===== src/rtl/fsm_pkg.sv =====
// Shared definitions for the 9-state step FSM and its observers.
// Step order lives here so every consumer agrees on the successor of each state.
package fsm_pkg;

  localparam int NUM_STATES = 9;
  localparam int SW         = 4;

  typedef enum logic [1:0] {
    ST_OK    = 2'd0,
    ST_TMO   = 2'd1,
    ST_FAULT = 2'd2
  } status_e;

  // Successor of a state; the last legal state wraps to 0.
  function automatic logic [SW-1:0] next_state(input logic [SW-1:0] prev);
    logic [SW-1:0] nxt;
    if (prev == SW'(NUM_STATES - 1)) begin
      nxt = {SW{1'b0}};
    end else begin
      nxt = prev + SW'(1);
    end
    return nxt;
  endfunction

endpackage


===== src/rtl/fsm_step_check.sv =====
// Combinational decode of one sampled step (prev -> st): illegal value,
// legal step and lap wrap.
module fsm_step_check
  import fsm_pkg::*;
(
  input  logic [SW-1:0] prev,
  input  logic [SW-1:0] st,
  output logic          illegal_val,
  output logic          legal_step,
  output logic          wrap
);

  // Classify the step; an out-of-range prev only permits an (illegal) hold.
  always_comb begin
    illegal_val = 1'b0;
    legal_step  = 1'b0;
    wrap        = 1'b0;
    illegal_val = ({1'b0, st} >= (SW + 1)'(NUM_STATES));
    if (illegal_val) begin
      legal_step = 1'b0;
    end else if (st == prev) begin
      legal_step = 1'b1;
    end else if ({1'b0, prev} < (SW + 1)'(NUM_STATES)) begin
      legal_step = (st == next_state(prev));
    end else begin
      legal_step = 1'b0;
    end
    wrap = (prev == SW'(NUM_STATES - 1)) && (st == {SW{1'b0}});
  end

endmodule


===== src/rtl/fsm_step_monitor.sv =====
// Observer for the step FSM: dwell time, lap count, sticky timeout/error
// flags and a registered status summary.
module fsm_step_monitor
  import fsm_pkg::*;
#(
  parameter int DW      = 8,
  parameter int TIMEOUT = 200,
  parameter int LW      = 8
) (
  input  logic          clock,
  input  logic          reset,
  input  logic          en,
  input  logic [SW-1:0] st,
  input  logic          clr,
  output logic          chg,
  output logic [DW-1:0] dwell,
  output logic [LW-1:0] laps,
  output logic          tmo,
  output logic          err,
  output logic [1:0]    status
);

  logic [SW-1:0] prev_r, prev_s;
  logic          chg_r, chg_s;
  logic [DW-1:0] dwell_r, dwell_s;
  logic [LW-1:0] laps_r, laps_s;
  logic          tmo_r, tmo_s, tmo_set_s;
  logic          err_r, err_s, err_set_s;
  status_e       status_r, status_s;
  logic          changed_s;
  logic          illegal_val_s, legal_step_s, wrap_s;

  fsm_step_check u_check (
    .prev        (prev_r),
    .st          (st),
    .illegal_val (illegal_val_s),
    .legal_step  (legal_step_s),
    .wrap        (wrap_s)
  );

  // Counters and sticky flags; clr clears flags/laps but a same-cycle set wins.
  always_comb begin
    prev_s    = prev_r;
    chg_s     = 1'b0;
    dwell_s   = dwell_r;
    laps_s    = laps_r;
    tmo_set_s = 1'b0;
    err_set_s = 1'b0;
    changed_s = (st != prev_r);
    if (en) begin
      prev_s    = st;
      chg_s     = changed_s;
      tmo_set_s = !changed_s &&
                  ((({1'b0, dwell_r} + (DW + 1)'(1)) == (DW + 1)'(TIMEOUT)) ||
                   (dwell_r >= DW'(TIMEOUT)));
      err_set_s = illegal_val_s || !legal_step_s;
      if (changed_s) begin
        dwell_s = {DW{1'b0}};
      end else if (dwell_r == {DW{1'b1}}) begin
        dwell_s = dwell_r;
      end else begin
        dwell_s = dwell_r + DW'(1);
      end
      if (wrap_s && legal_step_s) begin
        laps_s = laps_r + LW'(1);
      end else begin
        laps_s = laps_r;
      end
    end else begin
      prev_s = prev_r;
    end
    if (clr) begin
      laps_s = {LW{1'b0}};
    end else begin
      laps_s = laps_s;
    end
    tmo_s = tmo_set_s || (tmo_r && !clr);
    err_s = err_set_s || (err_r && !clr);
  end

  // Status FSM: FAULT > TIMEOUT > OK, left only through clr.
  always_comb begin
    status_s = status_r;
    case (status_r)
      ST_OK: begin
        if (err_set_s) begin
          status_s = ST_FAULT;
        end else if (tmo_set_s) begin
          status_s = ST_TMO;
        end else begin
          status_s = ST_OK;
        end
      end
      ST_TMO: begin
        if (err_set_s) begin
          status_s = ST_FAULT;
        end else if (clr && !tmo_set_s) begin
          status_s = ST_OK;
        end else begin
          status_s = ST_TMO;
        end
      end
      ST_FAULT: begin
        if (clr && !err_set_s) begin
          status_s = tmo_set_s ? ST_TMO : ST_OK;
        end else begin
          status_s = ST_FAULT;
        end
      end
      default: begin
        status_s = ST_OK;
      end
    endcase
  end

  // State register with synchronous reset.
  always_ff @(posedge clock) begin
    if (reset) begin
      prev_r   <= {SW{1'b0}};
      chg_r    <= 1'b0;
      dwell_r  <= {DW{1'b0}};
      laps_r   <= {LW{1'b0}};
      tmo_r    <= 1'b0;
      err_r    <= 1'b0;
      status_r <= ST_OK;
    end else begin
      prev_r   <= prev_s;
      chg_r    <= chg_s;
      dwell_r  <= dwell_s;
      laps_r   <= laps_s;
      tmo_r    <= tmo_s;
      err_r    <= err_s;
      status_r <= status_s;
    end
  end

  assign chg    = chg_r;
  assign dwell  = dwell_r;
  assign laps   = laps_r;
  assign tmo    = tmo_r;
  assign err    = err_r;
  assign status = status_r;

endmodule


===== config.mk =====
export PLATFORM = asap7
export DESIGN_NAME = fsm_step_monitor
export DESIGN_NICKNAME = d
export VERILOG_FILES = /design/src/rtl/fsm_pkg.sv /design/src/rtl/fsm_step_check.sv /design/src/rtl/fsm_step_monitor.sv
export SDC_FILE = /design/constraint.sdc
export NUM_CORES = 1
export LEC_CHECK = 0
export BUFFER_PORTS_ARGS = -buffer_cell BUFx3_ASAP7_75t_R
export CAP_MARGIN = 20
export CORE_ASPECT_RATIO = 1.25
export CORE_MARGIN = 1.5
export CORE_UTILIZATION = 58
export CORNER = BC
export CTS_BUF_LIST = BUFx4_ASAP7_75t_R
export CTS_CLUSTER_DIAMETER = 30
export DETAILED_ROUTE_END_ITERATION = 10
export GPL_TIMING_DRIVEN = 0
export PLACE_DENSITY = 0.83
export SETUP_SLACK_MARGIN = 5.0
export SKIP_LAST_GASP = 1
export SYNTH_ARGS = -nofsm -noshare
export SYNTH_HDL_FRONTEND = slang
export SYNTH_SLANG_ARGS = --single-unit

===== constraint.sdc =====
# times in ps, capacitances in fF
create_clock -name clock -period 230 [get_ports clock]
set_input_delay 11.5 -clock clock [delete_from_list [all_inputs] [get_ports clock]]
set_output_delay 11.5 -clock clock [all_outputs]
set_load 2 [all_outputs]

======== After elaboration in Yosys (flattened, before gate mapping) ========
Index checks and enable logic that the tools add are counted.
W data, S select, Z words.
word-level totals
  bits in latches ......................... 0
  bits in registers ....................... 25
  bits of input ports ..................... 8
  bits in read-only memories .............. 0
  output and inout port bits .............. 21
  logic and storage cells ................. 63
  RAM bits ................................ 0
  memories ................................ 0
cells by class
  $mul .................................... 0
  bitwise gates (word level) .............. 1
  reduce and logical (&&, ||, !) cells .... 22
  add/subtract/negate cells ............... 4
  mux-type cells .......................... 17
  divide/modulo/power cells ............... 0
  $lt $le $gt $ge ......................... 3
  equal/unequal tests ..................... 9
  shift-type cells ........................ 0
operators with widths
  cell                   number
  $add A8 B1 Y8 const B  2
  $mux W4                4
  $mux W8                2
  $add A8 B1 Y9 const B  1
  $eq A9 B8 Y1 const B   1
  $eq A4 B4 Y1           2
  $eq A8 B8 Y1 const B   1
  $ge A8 B8 Y1 const B   1
  $logic_and A1 B1 Y1    7
  $mux W1                7
  $mux W2                3
  $pmux W2 S3            1
  $logic_not A1 Y1       5
  $add A4 B1 Y4 const B  1
  $eq A4 B4 Y1 const B   1
  $ge A4 B4 Y1 const B   1
  $logic_not A4 Y1       1
  $logic_or A1 B1 Y1     4
  $lt A4 B4 Y1 const B   1
  $ne A4 B4 Y1           1
  $reduce_and A2 Y1      2
  $reduce_or A2 Y1       2
  $eq A2 B1 Y1 const B   1
  $eq A2 B2 Y1 const B   1
  3 further kinds        3

======== Depth between registers and ports, before layout ========
  word-level depth ........................ 16
  depth in mapped cells ................... 7
  gate-level depth less buffers ........... 6

======== Cells and area by module ========
A second synthesis with hierarchy kept.
unflattened totals
  cells, all modules ...................... 185
  area, all modules ....................... 22.030 µm²
modules (own cells, without submodules)
  module            area each (µm²)  cells an instance  sequential area each (µm²)  times used
  fsm_step_monitor  17.598           143                7.290                       1
  fsm_step_check    4.432            42                 0.000                       1

======== Worst setup path after synthesis ========
OpenSTA, ideal clock, no wires.
  path kind ............................... reg2reg
  from .................................... register prev_r[0]
  to ...................................... register laps_r[7] (netlist: laps[7])
  data required time ...................... 215.1 ps
  period minus slack after synthesis ...... 218.9 ps
  cell stages (with the launch flop) ...... 8
  slack ................................... 11.1 ps
  arrival time ............................ 203.9 ps
  setup time .............................. 14.9 ps
  path buffers ............................ 1
  path through ............................ DFFHQNx1 -> BUFx6f -> NAND3x1 -> OR3x2 -> OR5x2 -> OR5x1 -> XNOR2x1 -> AND2x4
between the ends
  longest elaborated chain between the ends .. 11
  elaborated cells between the ends (all ways) .. 15
  classes of those cells .................. add/sub: 1; order compare: 1; eq/ne: 3; mux: 7; reduce/logical: 3
ends and longest elaborated chain
  element                                        RTL line                                            RTL
  start: declaration                             fsm_step_monitor.sv:23                              logic [SW-1:0] prev_r, prev_s;
  start signal: assignment                       fsm_step_monitor.sv:119                             prev_r <= {SW{1'b0}};
  start signal: assignment                       fsm_step_monitor.sv:127                             prev_r <= prev_s;
  $add A4 B1 Y4 or $eq A4 B4 Y1 (tied branches)  fsm_pkg.sv:20, fsm_pkg.sv:17, fsm_step_check.sv:28
  $mux W4                                        fsm_pkg.sv:17                                       if (prev == SW'(NUM_STATES - 1)) begin
  $mux W4                                        fsm_step_check.sv:23                                end else if ({1'b0, prev} < (SW + 1)'(NUM_STATES)) begin
  $mux W4                                        fsm_step_check.sv:21                                end else if (st == prev) begin
  $mux W4                                        fsm_step_check.sv:19                                if (illegal_val) begin
  $eq A4 B4 Y1                                   fsm_step_check.sv:24                                legal_step = (st == next_state(prev));
  $mux W1                                        fsm_step_check.sv:23
  $mux W1                                        fsm_step_check.sv:21
  $mux W1                                        fsm_step_check.sv:19
  $logic_and A1 B1 Y1 (*)                        fsm_step_monitor.sv:64                              if (wrap_s && legal_step_s) begin
  $reduce_and A2 Y1 (no line) (*)                -
  end signal: assignment                         fsm_step_monitor.sv:122                             laps_r <= {LW{1'b0}};
  end signal: assignment                         fsm_step_monitor.sv:130                             laps_r <= laps_s;
  end: declaration                               fsm_step_monitor.sv:26                              logic [LW-1:0] laps_r, laps_s;
Mark *: on every way between the ends. The rest lies on a longest branch, timed or not. The select of a mux whose other input is x is not followed.
A chain may end at the register's enable or synchronous reset.

======== Worst setup path after layout ========
  from .................................... register prev_r[2]
  to ...................................... register laps_r[7] (netlist: laps[7])
Same word-level chain as after synthesis.

==> out/metrics.cfg <==
[clock_tree]
clock-sinks=25
cts_root_buf=BUFx4
clk_latency_ps=41
cts_made_buffers=3
clk_pin_slew_ps=22
cts_tree=built
clk_path_buf_depth=2
htree_levels=1

[finish]
antennaDiodeCount=0
nets=219
fin_util=0.7470
multi_input_area_sq_um=11.33
area_delta_synth_final_pct=23.30
final_cell_mix=INVx1 (31), BUFx3 (29), DFFHQNx1 (25)
layout_commonest_cell=INVx1
fillCellCount=183
seqCellArea_sq_um=7.290
layout-drive-gt1-share=0.3952

[critical_path]
path_cells=BUFx6f -> NAND3x1 -> OR3x2 -> OR5x2 -> OR5x1 -> XNOR2x1 -> AND2x4
worst_path_largest_cell_delay_ps=47
worstSetupPathType=register to register
worst_ep_arrival_time_ps=254
cp_slowest_cell=OR5x2
crit_path_max_fanout=8
crit_required_ps=264
worstSetupEndpointType=register
critPathLaunchType=register

[routing]
drt-m2-wl_um=144
final_antenna_net_count=0
wl_m3_um=213
post_drt_via_cell_ratio=6.260
vias=1615
drtIter0Drc=20
first_pass_iters=2
m4_length_um=30
wl_per_cell_um=1.554
wl_um=401
drc=0

[sta]
finalSetupViolCount=0
slew_headroom=0.8569
finalHoldViolCount=0
period_minus_slack_ps=220.2
slew_viol_final=0
period_share=0.9573
final.setup.tns_ps=0
tightest_slew_ps=45.79
finalClockSkew_ps=2.286
grt_setup_unrepaired=no
fmaxAchievable_ghz=4.542

[power]
irDropWorstVdd_mv=6.908
p_leak_nw=16.77
p_per_area_nw_per_um2=12690

[synthesis]
synth_warnings=1
synth_area_sq_um=20.78
syn_nets=178
synth.avg_cell_area_sq_um=0.1222
yosysSeqAreaShare=0.3509
synth_cell_types=34
netlist_instances=170
ys_seq_elements=25

[floorplan]
core_sq_um=34.29
fp.dieW_um=8.353
die_y_um=9.691
start_util=0.6059
row_count=24
io_pins=29
dieArea_sq_um=80.95

[global_routing]
grt_start_max_net_pins=16
grt_overflow=0
first_global_vias=1529
grt_pass1_wl_um=668
grt_util_all_layers=0.06142

[outcome]
outcome=completed

[placed_design]
gp_congestion=0.5131
numPortBuffers=28
dp_hpwl_um=313

[min_path]
hp-class=input port to register

[flow_run]
drv_cap=0

==> metal layers <==
layer,share of wire,track usage
M2,0.36,0.1252
M3,0.53,0.1325
M4,0.075,0.01951
M5,0.030,0.01823
M6,0,0
M7,0,0
==> stage by stage <==
stage	setup slack (ps)	hold slack, ps	total power, mW	std cells	instance area, sq um
2_1_floorplan	11.14	17.47	0.2244	170	20.78
3_3_place_gp	5.580	31.74	0.2371	246	24.63
3_5_place_dp	2.213	32.00	0.2381	246	24.63
4_1_cts	5.473	1.694	0.3246	257	25.53
5_1_grt	5.051	0.8991	0.3330	258	25.62
6_report	9.818	1.041	0.3252	258	25.62
==> path summary, 6_finish.rpt <==
path / from / to / slack, ps / cells past startpoint
setup / recovery: prev_r[2]$_SDFFE_PP0P_ / laps[7]$_SDFFE_PP0P_ / 10 / 7
hold / removal: clr / err$_SDFF_PP0_ / 1 / 4
setup reg to reg: prev_r[2]$_SDFFE_PP0P_ / laps[7]$_SDFFE_PP0P_ / 10 / 7
hold reg to reg: laps[6]$_SDFFE_PP0P_ / laps[6]$_SDFFE_PP0P_ / 49 / 2
==> report_power, final <==
group          internal [mW]  leakage [nW]  total [mW]  switching [mW]
Combinational         0.0340          12.4      0.0659          0.0319
Clock                 0.0345         0.294      0.0907          0.0562
Sequential             0.167          4.09       0.169         0.00188
==> kinds of logic after synthesis <==
family	synth area share
compound gates	0.2028
xor+xnor	0.06246
flops	0.3509
simple gates	0.2800
buf+inv	0.1039
==> worst max-delay path, delay by kind of cell (launching register included) <==
| family | cells | cell delay [ps] |
|---|---|---|
| flip-flops | 1 | 41 |
| AND/OR/NAND/NOR | 5 | 140 |
| buffers and inverters | 1 | 17 |
| XOR/XNOR | 1 | 13 |
==> flip-flops by register name (all words and copies together) (netlist names) <==
signal / flops
chg: 1
dwell: 8
err: 1
laps: 8
prev_r: 4
status: 2
tmo: 1
==> what timing repair did <==
item,in CTS,in global routing
setup buffers,0,1
endpoints found under the hold margin,9,0
gates resized for setup,0,0
hold buffers,7,0
endpoints found under the setup margin,0,1
==> synth_stat cells (all sizes together) <==
cell,number,area [sq um]
AND2,3,0.3208
AND3,11,0.9623
AND4,1,0.1021
AND5,1,0.1166
AO21,11,0.9623
AO221,1,0.1458
AOI21,5,0.5832
AOI211,1,0.1750
AOI221,1,0.2041
BUF,8,0.8019
DFFHQN,25,7.290
INV,31,1.356
NAND2,8,0.6998
NAND3,1,0.1604
NOR2,6,0.5249
NOR3,1,0.1604
OA21,7,0.7144
OA211,7,0.8165
OA22,1,0.1458
OAI21,4,0.4666
OR2,6,0.5540
OR3,12,1.108
OR4,6,0.6269
OR5,4,0.4811
XNOR2,7,1.137
XOR2,1,0.1604
==> final cells by class <==
| class | instances | share of cell area |
|---|---|---|
| Clock buffer | 3 | 0.01195 |
| Buffer | 8 | 0.03130 |
| Sequential cell | 25 | 0.2846 |
| Clock inverter | 1 | 0.003415 |
| Timing Repair Buffer | 36 | 0.1190 |
| Inverter | 31 | 0.05293 |
| Tap cell | 48 | 0.05464 |
| Multi-Input combinational cell | 106 | 0.4422 |
Note: power is estimated with default switching activity, not from simulation.
